File: src/rtl/inst_mem_loader.sv
`default_nettype none
// ============================================================================
//  Module      : inst_mem_loader
//  Description : Writer side of the CPU instruction memory. Assembles 32-bit
//                instructions from pairs of 16-bit halfwords (high half first)
//                received on a valid/ready stream, writes them to sequential
//                inst_mem addresses and holds the CPU while a load is running.
//                A load ends after DEPTH words or after the Halt word is
//                written, whichever comes first.
//  Revision    : 1.0 - initial release
// ============================================================================
module inst_mem_loader #(
   parameter int         ADDR_W  = 4,
   parameter int         DEPTH   = 16,
   parameter logic [4:0] HALT_OP = 5'b11100
) (
   input  logic              clk,
   input  logic              sys_rest,
   input  logic              start,
   input  logic              din_valid,
   input  logic [15:0]       din,
   output logic              din_ready,
   output logic              wr_en,
   output logic [ADDR_W-1:0] wr_addr,
   output logic [31:0]       wr_data,
   output logic              cpu_hold,
   output logic              done,
   output logic [ADDR_W:0]   word_count
);

   typedef enum logic [2:0] {
      S_IDLE    = 3'd0,
      S_LOAD_HI = 3'd1,
      S_LOAD_LO = 3'd2,
      S_WRITE   = 3'd3,
      S_DONE    = 3'd4
   } state_t;

   localparam logic [ADDR_W-1:0] LAST_ADDR = ADDR_W'(DEPTH - 1);
   localparam logic [ADDR_W-1:0] ADDR_ONE  = ADDR_W'(1);
   localparam logic [ADDR_W:0]   CNT_ONE   = (ADDR_W + 1)'(1);

   state_t              state_q, state_d;
   logic [ADDR_W-1:0]   wr_addr_q, wr_addr_d;
   logic [31:0]         wr_data_q, wr_data_d;
   logic [ADDR_W:0]     word_count_q, word_count_d;
   logic                cpu_hold_q, cpu_hold_d;
   logic                done_q, done_d;
   logic                is_halt;

   // The word being written terminates the load when it carries the Halt opcode.
   assign is_halt = (wr_data_q[31:27] == HALT_OP);

   // Next-state and next-output computation for the load sequencer.
   always_comb begin
      state_d      = state_q;
      wr_addr_d    = wr_addr_q;
      wr_data_d    = wr_data_q;
      word_count_d = word_count_q;
      cpu_hold_d   = cpu_hold_q;
      done_d       = done_q;
      case (state_q)
         S_IDLE, S_DONE: begin
            // A reload from DONE behaves exactly like a first load from IDLE.
            if (start) begin
               state_d      = S_LOAD_HI;
               wr_addr_d    = '0;
               word_count_d = '0;
               done_d       = 1'b0;
               cpu_hold_d   = 1'b1;
            end
         end
         S_LOAD_HI: begin
            if (din_valid) begin
               wr_data_d[31:16] = din;
               state_d          = S_LOAD_LO;
            end
         end
         S_LOAD_LO: begin
            if (din_valid) begin
               wr_data_d[15:0] = din;
               state_d         = S_WRITE;
            end
         end
         S_WRITE: begin
            word_count_d = word_count_q + CNT_ONE;
            // Address never wraps: the last slot ends the load like a Halt does.
            if (is_halt || (wr_addr_q == LAST_ADDR)) begin
               state_d    = S_DONE;
               done_d     = 1'b1;
               cpu_hold_d = 1'b0;
            end else begin
               wr_addr_d = wr_addr_q + ADDR_ONE;
               state_d   = S_LOAD_HI;
            end
         end
         default: state_d = S_IDLE;
      endcase
   end

   // State and output registers; async reset leaves inst_mem contents untouched.
   always_ff @(posedge clk or posedge sys_rest) begin
      if (sys_rest) begin
         state_q      <= S_IDLE;
         wr_addr_q    <= '0;
         wr_data_q    <= '0;
         word_count_q <= '0;
         cpu_hold_q   <= 1'b0;
         done_q       <= 1'b0;
      end else begin
         state_q      <= state_d;
         wr_addr_q    <= wr_addr_d;
         wr_data_q    <= wr_data_d;
         word_count_q <= word_count_d;
         cpu_hold_q   <= cpu_hold_d;
         done_q       <= done_d;
      end
   end

   // Handshake and write strobe are pure decodes of the registered state.
   assign din_ready  = (state_q == S_LOAD_HI) || (state_q == S_LOAD_LO);
   assign wr_en      = (state_q == S_WRITE);
   assign wr_addr    = wr_addr_q;
   assign wr_data    = wr_data_q;
   assign cpu_hold   = cpu_hold_q;
   assign done       = done_q;
   assign word_count = word_count_q;

endmodule
`default_nettype wire

File: config.mk
export PLATFORM = asap7
export DESIGN_NAME = inst_mem_loader
export DESIGN_NICKNAME = d
export VERILOG_FILES = /design/src/rtl/inst_mem_loader.sv
export SDC_FILE = /design/constraint.sdc
export NUM_CORES = 1
export LEC_CHECK = 0
export ABC_AREA = 1
export BUFFER_PORTS_ARGS = -buffer_cell BUFx4_ASAP7_75t_R
export CELL_PAD_IN_SITES_DETAIL_PLACEMENT = 1
export CELL_PAD_IN_SITES_GLOBAL_PLACEMENT = 1
export CORE_MARGIN = 1
export CORE_UTILIZATION = 40
export CORNER = BC
export CTS_BUF_LIST = BUFx8_ASAP7_75t_R
export CTS_CLUSTER_DIAMETER = 20
export CTS_CLUSTER_SIZE = 25
export DETAILED_ROUTE_END_ITERATION = 8
export GPL_ROUTABILITY_DRIVEN = 0
export PLACE_DENSITY = 0.82
export SYNTH_ARGS = -nofsm -noshare
export SYNTH_HDL_FRONTEND = slang
export SYNTH_SLANG_ARGS = --single-unit
File: constraint.sdc
# times in ps, capacitances in fF
create_clock -name clk -period 208 [get_ports clk]
set_clock_uncertainty 20 [all_clocks]
set_input_delay 10.4 -clock clk [delete_from_list [all_inputs] [get_ports clk]]
set_output_delay 10.4 -clock clk [all_outputs]
set_load 0.5 [all_outputs]
File: asap7_excerpts/config.mk
# Excerpt of asap7/config.mk
# A value set with ?= is a default, which the design's own settings replace.
export DONT_USE_CELLS          = *x1p*_ASAP7* *xp*_ASAP7*
export DONT_USE_CELLS          += SDF* ICG*
export MIN_ROUTING_LAYER       ?= M2
export MIN_CLK_ROUTING_LAYER   ?= M4
export MAX_ROUTING_LAYER       ?= M7
File: asap7_excerpts/tech.lef
# Excerpt of asap7/lef/asap7_tech_1x_201209.lef
LAYER M2
  TYPE ROUTING ;
  DIRECTION HORIZONTAL ;
  WIDTH 0.018 ;
  PITCH 0.045 0.036 ;
END M2
LAYER M3
  TYPE ROUTING ;
  DIRECTION VERTICAL ;
  PITCH 0.036 ;
  WIDTH 0.018 ;
END M3
LAYER M4
  TYPE ROUTING ;
  DIRECTION HORIZONTAL ;
  PITCH 0.048 ;
  WIDTH 0.024 ;
END M4
LAYER M5
  TYPE ROUTING ;
  DIRECTION VERTICAL ;
  PITCH 0.048 ;
  WIDTH 0.024 ;
END M5
LAYER M6
  TYPE ROUTING ;
  DIRECTION HORIZONTAL ;
  PITCH 0.064 ;
  WIDTH 0.032 ;
END M6
LAYER M7
  TYPE ROUTING ;
  DIRECTION VERTICAL ;
  PITCH 0.064 ;
  WIDTH 0.032 ;
  TYPE ROUTING ;
  DIRECTION VERTICAL ;
END M7
# Excerpt of asap7/lef/asap7sc7p5t_28_R_1x_220121a.lef
SITE asap7sc7p5t
  CLASS CORE ;
  SIZE 0.054 BY 0.270 ;
END asap7sc7p5t
File: asap7_excerpts/setRC.tcl
# Excerpt of asap7/setRC.tcl
# kohm/um and fF/um, for estimates until the routed wires are extracted.
set_layer_rc -layer M2 -resistance 4.62311E-02 -capacitance 1.84542E-01
set_layer_rc -layer M3 -resistance 3.63251E-02 -capacitance 1.53955E-01
set_layer_rc -layer M4 -resistance 2.03083E-02 -capacitance 1.89434E-01
set_layer_rc -layer M5 -resistance 1.93005E-02 -capacitance 1.71593E-01
set_layer_rc -layer M6 -resistance 1.18619E-02 -capacitance 1.76146E-01
set_layer_rc -layer M7 -resistance 1.25311E-02 -capacitance 1.47030E-01
set_wire_rc -signal -resistance 3.23151E-02 -capacitance 1.73323E-01
set_wire_rc -clock -resistance 5.13971E-02 -capacitance 1.44549E-01
File: asap7_excerpts/cells.lib
/* Parts of the Liberty data used for synthesis and timing (excerpt, values as in the source).
   Cells: for some kinds of gate, the type with the most total area after synthesis (run 1). It also
   covers part of the worst setup path after layout (run 1). Some of that path's arcs have their
   delay table, with only the index points near the path's slews and loads. Of an arc's conditions,
   only those that set its delay on the path are kept. All files have the units and conditions of
   the first. Other cells, attributes and tables are omitted. */
/* asap7/lib/NLDM/asap7sc7p5t_AO_RVT_FF_nldm_211120.lib.gz */
library (asap7sc7p5t_AO_RVT_FF_nldm_211120) {
  delay_model : table_lookup;
  capacitive_load_unit (1,ff);
  leakage_power_unit : "1pW";
  time_unit : "1ps";
  voltage_unit : "1V";
  input_threshold_pct_fall : 50;
  input_threshold_pct_rise : 50;
  nom_temperature : 0;
  nom_voltage : 0.77;
  output_threshold_pct_fall : 50;
  output_threshold_pct_rise : 50;
  slew_lower_threshold_pct_fall : 10;
  slew_lower_threshold_pct_rise : 10;
  slew_upper_threshold_pct_fall : 90;
  slew_upper_threshold_pct_rise : 90;
  operating_conditions (PVT_0P77V_0C) {
    process : 1;
    temperature : 0;
    voltage : 0.77;
  }
  cell (AO21x1_ASAP7_75t_R) {
    area : 0.08748;
    leakage_power () {
      value : 82.0151;
    }
    pin (Y) {
      direction : output;
      function : "(A1 * A2) + (B)";
      max_capacitance : 46.08;
    }
    pin (A1) {
      direction : input;
      capacitance : 0.620008;
      rise_capacitance : 0.620008;
      fall_capacitance : 0.611597;
    }
    pin (A2) {
      direction : input;
      capacitance : 0.634173;
      rise_capacitance : 0.634173;
      fall_capacitance : 0.634001;
    }
    pin (B) {
      direction : input;
      capacitance : 0.634463;
      rise_capacitance : 0.626818;
      fall_capacitance : 0.634463;
    }
  }
}
/* asap7/lib/NLDM/asap7sc7p5t_INVBUF_RVT_FF_nldm_220122.lib.gz */
library (asap7sc7p5t_INVBUF_RVT_FF_nldm_211120) {
  lu_table_template (delay_template_7x7_x1) {
    variable_1 : input_net_transition;
    variable_2 : total_output_net_capacitance;
  }
  cell (BUFx2_ASAP7_75t_R) {
    area : 0.0729;
    pin (Y) {
      direction : output;
      function : "A";
      max_capacitance : 92.16;
      timing () {
        related_pin : "A";
        timing_sense : positive_unate;
        timing_type : combinational;
        cell_rise (delay_template_7x7_x1) {
          index_1 ("5, 10");
          index_2 ("1.44, 2.88, 5.76");
          values ( \
            "12.833, 15.1458, 19.2469", \
            "14.375, 16.6819, 20.7855" \
          );
        }
      }
    }
    pin (A) {
      direction : input;
      capacitance : 0.577042;
      rise_capacitance : 0.577042;
      fall_capacitance : 0.576706;
    }
  }
  cell (INVx1_ASAP7_75t_R) {
    area : 0.04374;
    leakage_power () {
      value : 32.6162;
    }
    pin (Y) {
      direction : output;
      function : "!A";
      max_capacitance : 46.08;
    }
    pin (A) {
      direction : input;
      capacitance : 0.683716;
      rise_capacitance : 0.683678;
      fall_capacitance : 0.683716;
    }
  }
}
/* asap7/lib/NLDM/asap7sc7p5t_OA_RVT_FF_nldm_211120.lib.gz */
library (asap7sc7p5t_OA_RVT_FF_nldm_211120) {
  lu_table_template (delay_template_7x7_x1) {
    variable_1 : input_net_transition;
    variable_2 : total_output_net_capacitance;
  }
  cell (OA21x2_ASAP7_75t_R) {
    area : 0.10206;
    leakage_power () {
      value : 118.393;
    }
    pin (Y) {
      direction : output;
      function : "(A1 * B) + (A2 * B)";
      max_capacitance : 92.16;
      timing () {
        related_pin : "B";
        timing_sense : positive_unate;
        timing_type : combinational;
        when : "(A1 * !A2)";
        cell_rise (delay_template_7x7_x1) {
          index_1 ("10, 20, 40");
          index_2 ("1.44, 2.88, 5.76");
          values ( \
            "17.1387, 19.688, 24.067", \
            "18.9316, 21.4773, 25.8598", \
            "21.713, 24.3251, 28.7729" \
          );
        }
      }
    }
    pin (A1) {
      direction : input;
      capacitance : 0.618357;
      rise_capacitance : 0.61012;
      fall_capacitance : 0.618357;
    }
    pin (A2) {
      direction : input;
      capacitance : 0.64849;
      rise_capacitance : 0.64849;
      fall_capacitance : 0.648421;
    }
    pin (B) {
      direction : input;
      capacitance : 0.636321;
      rise_capacitance : 0.636321;
      fall_capacitance : 0.629252;
    }
  }
}
/* asap7/lib/NLDM/asap7sc7p5t_SIMPLE_RVT_FF_nldm_211120.lib.gz */
library (asap7sc7p5t_SIMPLE_RVT_FF_nldm_250407) {
  lu_table_template (delay_template_7x7) {
    variable_1 : input_net_transition;
    variable_2 : total_output_net_capacitance;
  }
  cell (AND3x4_ASAP7_75t_R) {
    area : 0.20412;
    pin (Y) {
      direction : output;
      function : "(A * B * C)";
      max_capacitance : 184.32;
      timing () {
        related_pin : "C";
        timing_sense : positive_unate;
        timing_type : combinational;
        cell_rise (delay_template_7x7) {
          index_1 ("5, 10");
          index_2 ("2.88, 5.76, 11.52");
          values ( \
            "20.7938, 23.747, 28.6448", \
            "21.6579, 24.6117, 29.5085" \
          );
        }
      }
    }
    pin (A) {
      direction : input;
      capacitance : 1.08526;
      rise_capacitance : 1.08323;
      fall_capacitance : 1.08526;
    }
    pin (B) {
      direction : input;
      capacitance : 1.04071;
      rise_capacitance : 1.04071;
      fall_capacitance : 1.00843;
    }
    pin (C) {
      direction : input;
      capacitance : 1.07619;
      rise_capacitance : 1.07619;
      fall_capacitance : 1.0428;
    }
  }
  cell (NAND2x1_ASAP7_75t_R) {
    area : 0.08748;
    cell_leakage_power : 73.0228;
    leakage_power () {
      value : 73.0228;
    }
    pin (Y) {
      direction : output;
      function : "(!A) + (!B)";
      max_capacitance : 46.08;
      timing () {
        related_pin : "B";
        timing_sense : negative_unate;
        timing_type : combinational;
        cell_rise (delay_template_7x7) {
          index_1 ("10, 20");
          index_2 ("0.72, 1.44");
          values ( \
            "7.80387, 9.91639", \
            "10.0462, 12.84" \
          );
        }
      }
    }
    pin (A) {
      direction : input;
      capacitance : 1.07898;
      rise_capacitance : 1.07898;
      fall_capacitance : 1.04531;
    }
    pin (B) {
      direction : input;
      capacitance : 1.08055;
      rise_capacitance : 1.07894;
      fall_capacitance : 1.08055;
    }
  }
}
/* asap7/lib/NLDM/asap7sc7p5t_SEQ_RVT_FF_nldm_220123.lib */
library (asap7sc7p5t_SEQ_RVT_FF_nldm_220123) {
  lu_table_template (delay_template_7x7) {
    variable_1 : input_net_transition;
    variable_2 : total_output_net_capacitance;
  }
  cell (DFFASRHQNx1_ASAP7_75t_R) {
    area : 0.37908;
    leakage_power () {
      value : 190.671;
    }
    pin (QN) {
      direction : output;
      function : "IQN";
      max_capacitance : 46.08;
      timing () {
        related_pin : "CLK";
        timing_sense : non_unate;
        timing_type : rising_edge;
        cell_rise (delay_template_7x7) {
          index_1 ("5, 10, 20");
          index_2 ("1.44, 2.88");
          values ( \
            "40.4758, 46.3054", \
            "42.001, 47.8334", \
            "44.7092, 50.5411" \
          );
        }
      }
    }
    pin (CLK) {
      direction : input;
      capacitance : 0.503152;
      rise_capacitance : 0.503152;
      fall_capacitance : 0.502958;
    }
    pin (D) {
      direction : input;
      capacitance : 0.623429;
      rise_capacitance : 0.623429;
      fall_capacitance : 0.620511;
    }
    pin (RESETN) {
      direction : input;
      capacitance : 0.802909;
      rise_capacitance : 0.802909;
      fall_capacitance : 0.800303;
    }
    pin (SETN) {
      direction : input;
      capacitance : 1.16446;
      rise_capacitance : 1.16211;
      fall_capacitance : 1.16446;
    }
    ff (IQN,IQNN) {
      clear : "!SETN";
      clocked_on : "CLK";
      next_state : "!D";
      preset : "!RESETN";
    }
  }
}
# Use of the excerpt's cells after synthesis (run 1)

Cells by type:

| cell                          | count | total area (um^2) |
|---|---|---|
| DFFASRHQNx1                   | 46    | 17.438 |
| NAND2x1                       | 27    | 2.362 |
| INVx1                         | 53    | 2.318 |
| AO21x1                        | 21    | 1.837 |
| OA21x2                        | 15    | 1.531 |
| AND3x4                        | 1     | 0.204 |
| BUFx2                         | 1     | 0.073 |
| types not in the excerpt (16) | 70    | 7.873 |
| total                         | 234   | 33.636 |

# Slew, load and delay along the final worst setup path (run 1)

With extracted wires. A load is pins plus wire; the timer also models wire resistance, so a delay can differ from the table's value at that load.

Path kind: reg-to-reg
Clock arrival at the launching flip-flop: 36.2 ps

Arcs:

| cell        | pins    | edge in and out | input wire delay (ps) | input slew (ps) | fanout | load (fF) | arc delay (ps) |
|---|---|---|---|---|---|---|---|
| DFFASRHQNx1 | CLK->QN | rise->rise      | 0.0                   | 12.9            | 2      | 2.84      | 48.3 |
| BUFx3       | A->Y    | rise->rise      | 0.2                   | 27.4            | 2      | 2.13      | 17.9 |
| AND3x4      | C->Y    | rise->rise      | 0.2                   | 8.3             | 4      | 5.75      | 24.1 |
| NAND2x2     | A->Y    | rise->fall      | 0.6                   | 15.8            | 9      | 9.73      | 15.8 |
| BUFx6f      | A->Y    | fall->fall      | 1.4                   | 33.1            | 14     | 14.14     | 23.4 |
| NAND2x1     | B->Y    | fall->rise      | 1.7                   | 18.7            | 1      | 0.84      | 10.2 |
| OA21x2      | B->Y    | rise->rise      | 0.1                   | 14.0            | 1      | 0.68      | 16.5 |
| BUFx2       | A->Y    | rise->rise      | 0.1                   | 6.6             | 1      | 0.82      | 12.3 |

Arrival: 209.1 ps
Required time: 211.8 ps
Slack: 2.7 ps

==> impl_metrics.yaml, run 1 <==
status:
  status: "finished, violations left"
  violations: "negative hold slack"
finish:
  nets: 421
  drive_gt1_share_pct: 40.8
  antenna_cells: 0
  final_cell_mix: "64 x BUFx4, 54 x INVx1, 49 x BUFx2"
  syn2layout_area_growth_pct: 45.4
  stdcell_count: 468
  mostFrequentLayoutCell: "BUFx4"
  stdcell_area_um2: 48.9
  nFillCells: 632
clock_tree:
  htreeDepth: 2
  cts_sinks: 46
  insertion_delay_ps: 37
  numCtsBuffers: 5
  clk_pin_slew_ps: 13
  cts_root_buffer: "BUFx8"
  cts_tree: "done"
  cts_buffer_depth: 2
timing:
  maxSlewHeadroom_pct: 62.9
  rsz0062_at_grt: "yes"
  min_period_ps: 205
  worst_slew_pin_slew_ps: 119
  fmax_mhz: 4870
  final-hold-violation-count: 6
  drv_slew: 0
  finalCritPeriodShare_pct: 98.7
  hold-worst-slack_ps: -1.90
  setup_viol: 0
die:
  die-area_um2: 125
  start_util_pct: 41.4
  num_rows: 33
  die_x_um: 11.2
  ios: 65
  core-area_um2: 81.3
  die_h_um: 11.2
placed_design:
  portBuffers: 64
  placed_cells_incl_taps: 408
  dp_hpwl_um: 553
  placed_cell_area_um2: 43.8
drt:
  wl_per_cell_um: 1.69
  drc: 0
  wl_m2_um: 289
  ant_nets: 0
  num_vias: 2601
  routed_via_density: 5.56
  drt-pass1-iter-count: 2
  dr_wl_m3_um: 409
  drt_iter0_drc: 31
  dr_wl_m4_um: 69
  wirelength_um: 790
critical_path:
  required_ps: 212
  reg2regPathDepth: 7
  crit_path_start_kind: "register"
  endpoint_kind: "register"
  critPathMaxFanout: 14
  crit_type: "reg -> reg"
  arrival_ps: 209
logic_synthesis:
  synthSimpleGateAreaFrac_pct: 19.9
  synth_comb_area_leader: "simple AND/OR/NAND/NOR gates"
  synth_warnings: 1
  synth-seq-area-share_pct: 51.8
  synth_compound_area_share_pct: 15.6
  yosys.area.top_type: "DFFASRHQNx1"
  syn_area_um2: 33.6
  ys_types: 23
  synth_top_cell_area_share_pct: 51.8
  synth_area_leaders: "DFFASRHQNx1 52%, NAND2x1 7.0%, INVx1 6.9%"
  syn_inst: 234
  avgSynthCellArea_um2: 0.144
  synth_xor_area_share_pct: 2.38
  synth_seq_cells: 46
  synth_fa_ha_area_share_pct: 0
job:
  cap_violations: 0
global_routing:
  grt_overflow: 0
  grt_pass1_wl_mm: 1.28
  grt_max_degree: 47
  grt_usage_pct: 8.01
  grt_pass1_vias: 2675
power:
  power.density_nw_per_um2: 37700
  irDropWorstVdd_mv: 8.31
  p_leak_nw: 25.1
min_path:
  hold_path_class: "in -> async"
cell type report:
class                   count  area [um2]  area share (%)
repair buffers            123        11.2            22.8
clock inverters             2       0.102           0.209
clock buffers               6        1.05            2.15
multi-input cells         124        12.8            26.1
tie cells                  46        2.01            4.11
inverters                  55        2.48            5.07
flip-flops and latches     46        17.4            35.6
well taps                  66        1.92            3.93
routing by layer:
metal / track usage (%) / vias to the layer above / share of wire, %
M1: - / 998 / -
M2: 16.1 / 1429 / 37
M3: 18.1 / 142 / 52
M4: 2.79 / 32 / 8.7
M5: 1.82 / 0 / 2.9
M6: 0 / 0 / 0
M7: 0 / - / 0
cells by family (layout without fill, tap and decap cells):
group	Yosys count	after routing
simple gates	67	67
compound gates	52	52
other cells	1	46
buf+inv	63	186
xor+xnor	5	5
flops	46	46
worst max-delay path: stages, from the launching register on:
cell         delay (ps)
DFFASRHQNx1          48
BUFx3                18
AND3x4               24
NAND2x2              16
BUFx6f               23
NAND2x1              10
OA21x2               17
BUFx2                12
cells in the mapped netlist (all sizes together):
cell,count
OA21,15
BUF,8
OAI21,8
NAND2,30
AND4,1
AND2,4
AO21,21
INV,55
AOI21,6
NOR2,14
DFFASRHQN,46
TIEHI,1
NOR3,2
XOR2,5
AND3,16
AO22,2
where the power goes:
part / switching (mW) / internal, mW / leakage (nW) / total, mW
clock network: 0.112 / 0.133 / 0.962 / 0.245
logic: 0.416 / 0.561 / 18.8 / 0.978
registers: 0.101 / 0.521 / 5.29 / 0.622
final timing paths:
check | start | end | slack [ps]
setup / recovery | state_q[2] | wr_data[19] | 3
hold / removal | sys_rest | word_count[4] | -2
setup reg to reg | state_q[2] | wr_data[19] | 3
hold reg to reg | done | done | 20
min in group clk | start | state_q[2] | 1
max in group asynchronous | sys_rest | state_q[0] | 137
repair_timing:
action | CTS | global route
setup endpoints to repair | 1 | 5
setup buffers | 1 | 2
hold buffers | 49 | 0
gates cloned | 0 | 0
pin swaps | 0 | 1
endpoints found under the hold margin | 84 | 0
resized for setup | 0 | 2
state kept, by name (all words and copies together) (netlist names):
name and flops:
wr_data 32, state_q 3, wr_addr 4, word_count 5, done 1, cpu_hold 1
stage by stage:
step           setup slack (ps)  util [%]  total power [mW]  setup TNS (ps)
2_1_floorplan              18.8         -              1.21               0
3_3_place_gp               18.9      53.9              1.52               0
3_5_place_dp               16.2      53.9              1.54               0
4_1_cts                    2.85      59.8              1.84               0
5_1_grt                   -1.60      60.2              1.91           -7.10
6_report                   2.75      60.2              1.85               0
No activity file was read; power rests on OpenSTA's default activity.
==> inputs of run 2 (changes only) <==
CORE_UTILIZATION = 44   (was 40)
PLACE_DENSITY = 0.88   (was 0.82)
==> run 2 against run 1 <==
  * The flow now finishes without violations
  * Sequential share of layout area up 0.096 points
  * Core utilization up 4.8 points
  * Cell area down 0.27%
  * Die area down 7.5%
  * Combinational power up 5%
  * First-iteration DRC count up 74%
  * Routed wire length up 12%
  * Clock-buffer cell count unchanged
  * Critical path type unchanged
  * Critical endpoint is now wr_data[16]
  * Largest cell class unchanged
==> impl_metrics.yaml, run 2 (synthesized netlist as in run 1, its figures left out) <==
critical_path:
  reg2regPathDepth: 7
  arrival_ps: 205
  startpoint: "state_q[1]"
  required_ps: 213
  crit_end: "wr_data[16]"
  endpoint_kind: "register"
  r2r-end: "wr_data[16]"
  crit_path_start_kind: "register"
  reg2reg_slack_ps: 8
  critPathMaxFanout: 14
  crit_type: "reg -> reg"
  r2r_start: "state_q[1]"
finish:
  area.sequential_um2: 17.4
  final_util_pct: 64.9
  nets: 420
  drive_gt1_share_pct: 40.9
  antenna_cells: 0
  nFillCells: 576
  mostFrequentLayoutCell: "BUFx4"
  syn2layout_area_growth_pct: 45.0
  multi_input_area_um2: 12.8
  final_cell_mix: "64 x BUFx4, 53 x INVx1, 49 x BUFx2"
  largest_register_ffs: 32
power:
  p_comb_share_pct: 54.1
  p_leak_nw: 24.9
  netSwitchingPower_uw: 664
  irDropWorstVdd_mv: 9.13
  p_sw_share_pct: 34.9
  clock_power_share_pct: 13.3
  seq_power_share_pct: 32.7
  power.density_nw_per_um2: 39000
  p_int_mw: 1.24
min_path:
  hold_depth: 5
  hold_path_class: "in -> reg"
timing:
  finalSetupTns_ps: 0
  worst_slew_pin_slew_ps: 122
  finalCritPeriodShare_pct: 96.2
  fmax_mhz: 5000
  hold-worst-slack_ps: 0.768
  rsz0062_at_grt: "no"
  setup_viol: 0
  min_period_ps: 200
  final-hold-violation-count: 0
  drv_slew: 0
  maxSlewHeadroom_pct: 61.8
drt:
  wirelength_um: 884
  wl_per_cell_um: 1.90
  ant_nets: 0
  drt-pass1-iter-count: 4
  drc: 0
  routed_via_density: 5.68
  num_vias: 2641
  drt_iter0_drc: 54
status:
  status: "completed"
clock_tree:
  insertion_delay_ps: 38
  numCtsBuffers: 5
  clk_pin_slew_ps: 15
  cts_root_buffer: "BUFx8"
  htreeDepth: 2
  cts_tree: "done"
  cts_sinks: 46
  cts_buffer_depth: 2
die:
  ios: 65
  die_x_um: 10.7
  die-area_um2: 115
  num_rows: 32
  core-area_um2: 75.1
  start_util_pct: 44.8
  die_h_um: 10.7
placed_design:
  portBuffers: 64
  dp_hpwl_um: 551
global_routing:
  grt_usage_pct: 9.80
  grt_overflow: 0
  grt_max_degree: 47
  grt_pass1_vias: 2789
  grt_pass1_wl_mm: 1.40
job:
  cap_violations: 0
==> run 2: per-layer routing <==
layer  wire, um  track usage (%)  vias to the layer above
M1            -                -                      995
M2          285             18.2                     1441
M3          485             23.1                      171
M4           84             3.59                       34
M5           29             2.46                        0
M6            0                0                        0
M7            0                0                        -
==> run 2: area by class of cell <==
cell class	instances	area share, %
clock inverter	2	0.299
clock buffer	6	2.15
inverter	55	5.08
tie	46	4.12
tap	64	3.83
multi-input combinational	124	26.2
timing repair buffer	122	22.6
sequential	46	35.7
==> run 2: worst max-delay path, cell delays in order, from the launching register on <==
cell and delay [ps]:
DFFASRHQNx1 42, BUFx4f 21, AND3x4 27, NAND2x2 9, BUFx3 24, NAND2x1 13, OA21x2 17, BUFx2 13
==> run 2: worst min-delay path by stage <==
| stage | startpoint | to | slack, ps |
|---|---|---|---|
| floorplan | din[0] | wr_data[16] | -5 |
| global placement | din[2] | wr_data[18] | 13 |
| detailed placement | din[15] | wr_data[31] | 13 |
| CTS | din[14] | wr_data[14] | 0.04 |
| global route | din[14] | wr_data[14] | 1 |
| finish | din[14] | wr_data[14] | 0.8 |
==> run 2: what timing repair did <==
action	in CTS	in global routing
hold buffers	48	1
endpoints found under the hold margin	84	2
setup endpoints to repair	1	7
setup buffers	2	0
pin swaps	1	0
resized for setup	0	3
==> run 2: per-stage QoR <==
step	worst slack [ps]	cells	area (um2)	total power [mW]
finish	7.95	465	48.8	1.90
global route	2.81	465	48.8	1.96
CTS	5.70	464	48.6	1.88
detailed placement	16.1	406	43.7	1.54
global placement	19.7	406	43.7	1.52
floorplan	18.8	279	35.6	1.21
==> run 2: power groups by stage <==
stage	clock network, mW	registers (mW)	logic, mW
finish	0.252	0.621	1.03
global route	0.261	0.629	1.07
CTS	0.253	0.615	1.01
detailed placement	0	0.622	0.917
global placement	0	0.618	0.900
floorplan	0	0.622	0.589
==> inputs of run 3 (changes only) <==
HOLD_SLACK_MARGIN = 5.0   (was not set)
==> run 3 against run 2 <==
  * Die area stayed put
  * Sequential share of layout area is 0.14 points lower
  * Power is 0.21% lower
  * Non-clock buffer count is 3 higher
  * Clock-buffer cell count stayed put
  * Critical path depth stayed put
  * Routed wire length is 1.8% lower
  * Sequential power hardly changed
  * First-iteration DRC count is 19% lower
  * Clock power hardly changed
  * Register-to-register slack worse by 3 ps
==> impl_metrics.yaml, run 3 (synthesized netlist as in run 1, its figures left out) <==
status:
  status: "completed"
critical_path:
  endpoint_kind: "register"
  critPathMaxFanout: 18
  critPathMaxStageDelay_ps: 42
  cp_top_family: "buffers and inverters"
  cp_num_buf_inv: 3
  arrival_ps: 207
  required_ps: 212
  cp_common_cell: "BUFx4f"
  crit_path_start_kind: "register"
  cp_cell_sequence: "BUFx4f > AND3x4 > NAND2x2 > BUFx4f > NAND2x1 > OA21x2 > BUFx2"
  cpMaxStageDelayCell: "DFFASRHQNx1"
  crit_type: "reg -> reg"
timing:
  drv_slew: 0
  fmax_mhz: 4910
  rsz0062_at_grt: "no"
  maxSlewHeadroom_pct: 59.1
  finalCritPeriodShare_pct: 97.8
  final-hold-violation-count: 0
  min_period_ps: 204
  finalSetupTns_ps: 0
  setup_viol: 0
  worst_slew_pin_slew_ps: 131
drt:
  drc: 0
  routed_via_density: 5.86
  dr_wl_m3_um: 470
  wl_per_cell_um: 1.85
  num_vias: 2742
  ant_nets: 0
  wl_m2_um: 284
  dr_wl_m4_um: 86
  drt-pass1-iter-count: 2
  wirelength_um: 868
  drt_iter0_drc: 44
placed_design:
  placed_cells_incl_taps: 406
  dp_hpwl_um: 551
  placed_cell_area_um2: 43.7
  portBuffers: 64
die:
  ios: 65
  num_rows: 32
  core-area_um2: 75.1
  start_util_pct: 44.8
  die_h_um: 10.7
  die_x_um: 10.7
  die-area_um2: 115
power:
  p_leak_nw: 24.9
  irDropWorstVdd_mv: 8.52
  fin_total_pwr_mw: 1.90
  power.density_nw_per_um2: 38700
finish:
  largest_register_ffs: 32
  stdcell_count: 468
  final_cell_mix: "64 x BUFx4, 53 x INVx1, 52 x BUFx2"
  syn2layout_area_growth_pct: 45.6
  drive_gt1_share_pct: 41.3
  final_util_pct: 65.2
  mostFrequentLayoutCell: "BUFx4"
  antenna_cells: 0
  stdcell_area_um2: 49.0
  nets: 423
min_path:
  hold_path_class: "in -> async"
clock_tree:
  htreeDepth: 2
  insertion_delay_ps: 37
  clk_pin_slew_ps: 13
  cts_tree: "done"
  cts_buffer_depth: 2
  cts_root_buffer: "BUFx8"
  numCtsBuffers: 5
  cts_sinks: 46
job:
  cap_violations: 0
global_routing:
  grt_usage_pct: 9.68
  grt_pass1_vias: 2843
  grt_overflow: 0
  grt_pass1_wl_mm: 1.39
  grt_max_degree: 47
run 3: layer usage:
layer	global-route usage, %	up-vias	part of all wire, %
M1	-	1001	-
M2	18.5	1515	33
M3	22.4	193	54
M4	3.77	33	9.9
M5	2.16	0	3.0
M6	0	0	0
M7	0	-	0
run 3: metrics by stage:
step,hold WS (ps),setup WS (ps)
global route,6.07,0.235
global placement,12.9,19.7
finish,5.92,4.48
floorplan,-4.72,18.8
detailed placement,13.1,16.1
CTS,5.11,5.70
run 3: where the power goes:
group / switching [mW] / internal [mW] / leakage (nW)
Sequential: 0.0978 / 0.521 / 5.29
Combinational: 0.447 / 0.580 / 18.6
Clock: 0.116 / 0.136 / 1.01
Total: 0.661 / 1.24 / 24.9
run 3: worst paths after layout:
kind / slack (ps) / from / cells past startpoint / endpoint
worst max-delay path: 4 / state_q[1] / 7 / wr_data[21]
worst min-delay path: 6 / sys_rest / 5 / word_count[4]
worst max register to register: 4 / state_q[1] / 7 / wr_data[21]
worst min register to register: 21 / done / 1 / done
max in group asynchronous: 123 / sys_rest / 5 / word_count[2]
min in group clk: 6 / din[2] / 5 / wr_data[2]
run 3: repair_timing:
item | CTS | global route
endpoints found under the setup margin | 1 | 9
gates resized for setup | 0 | 2
pin swaps | 1 | 0
setup buffers | 2 | 0
endpoints found under the hold margin | 84 | 0
hold buffers | 52 | 0
run 3: area by class of cell:
class,instances,area (um2)
timing repair buffer,125,11.2
tap,64,1.87
clock inverter,2,0.146
fill,571,26.1
sequential,46,17.4
tie,46,2.01
clock buffer,6,1.05
multi-input combinational,124,12.8
inverter,55,2.48
run 3: worst min-delay path: stages:
cell,delay (ps)
BUFx2,10
BUFx4,17
BUFx2,13
INVx1,5
BUFx3,33
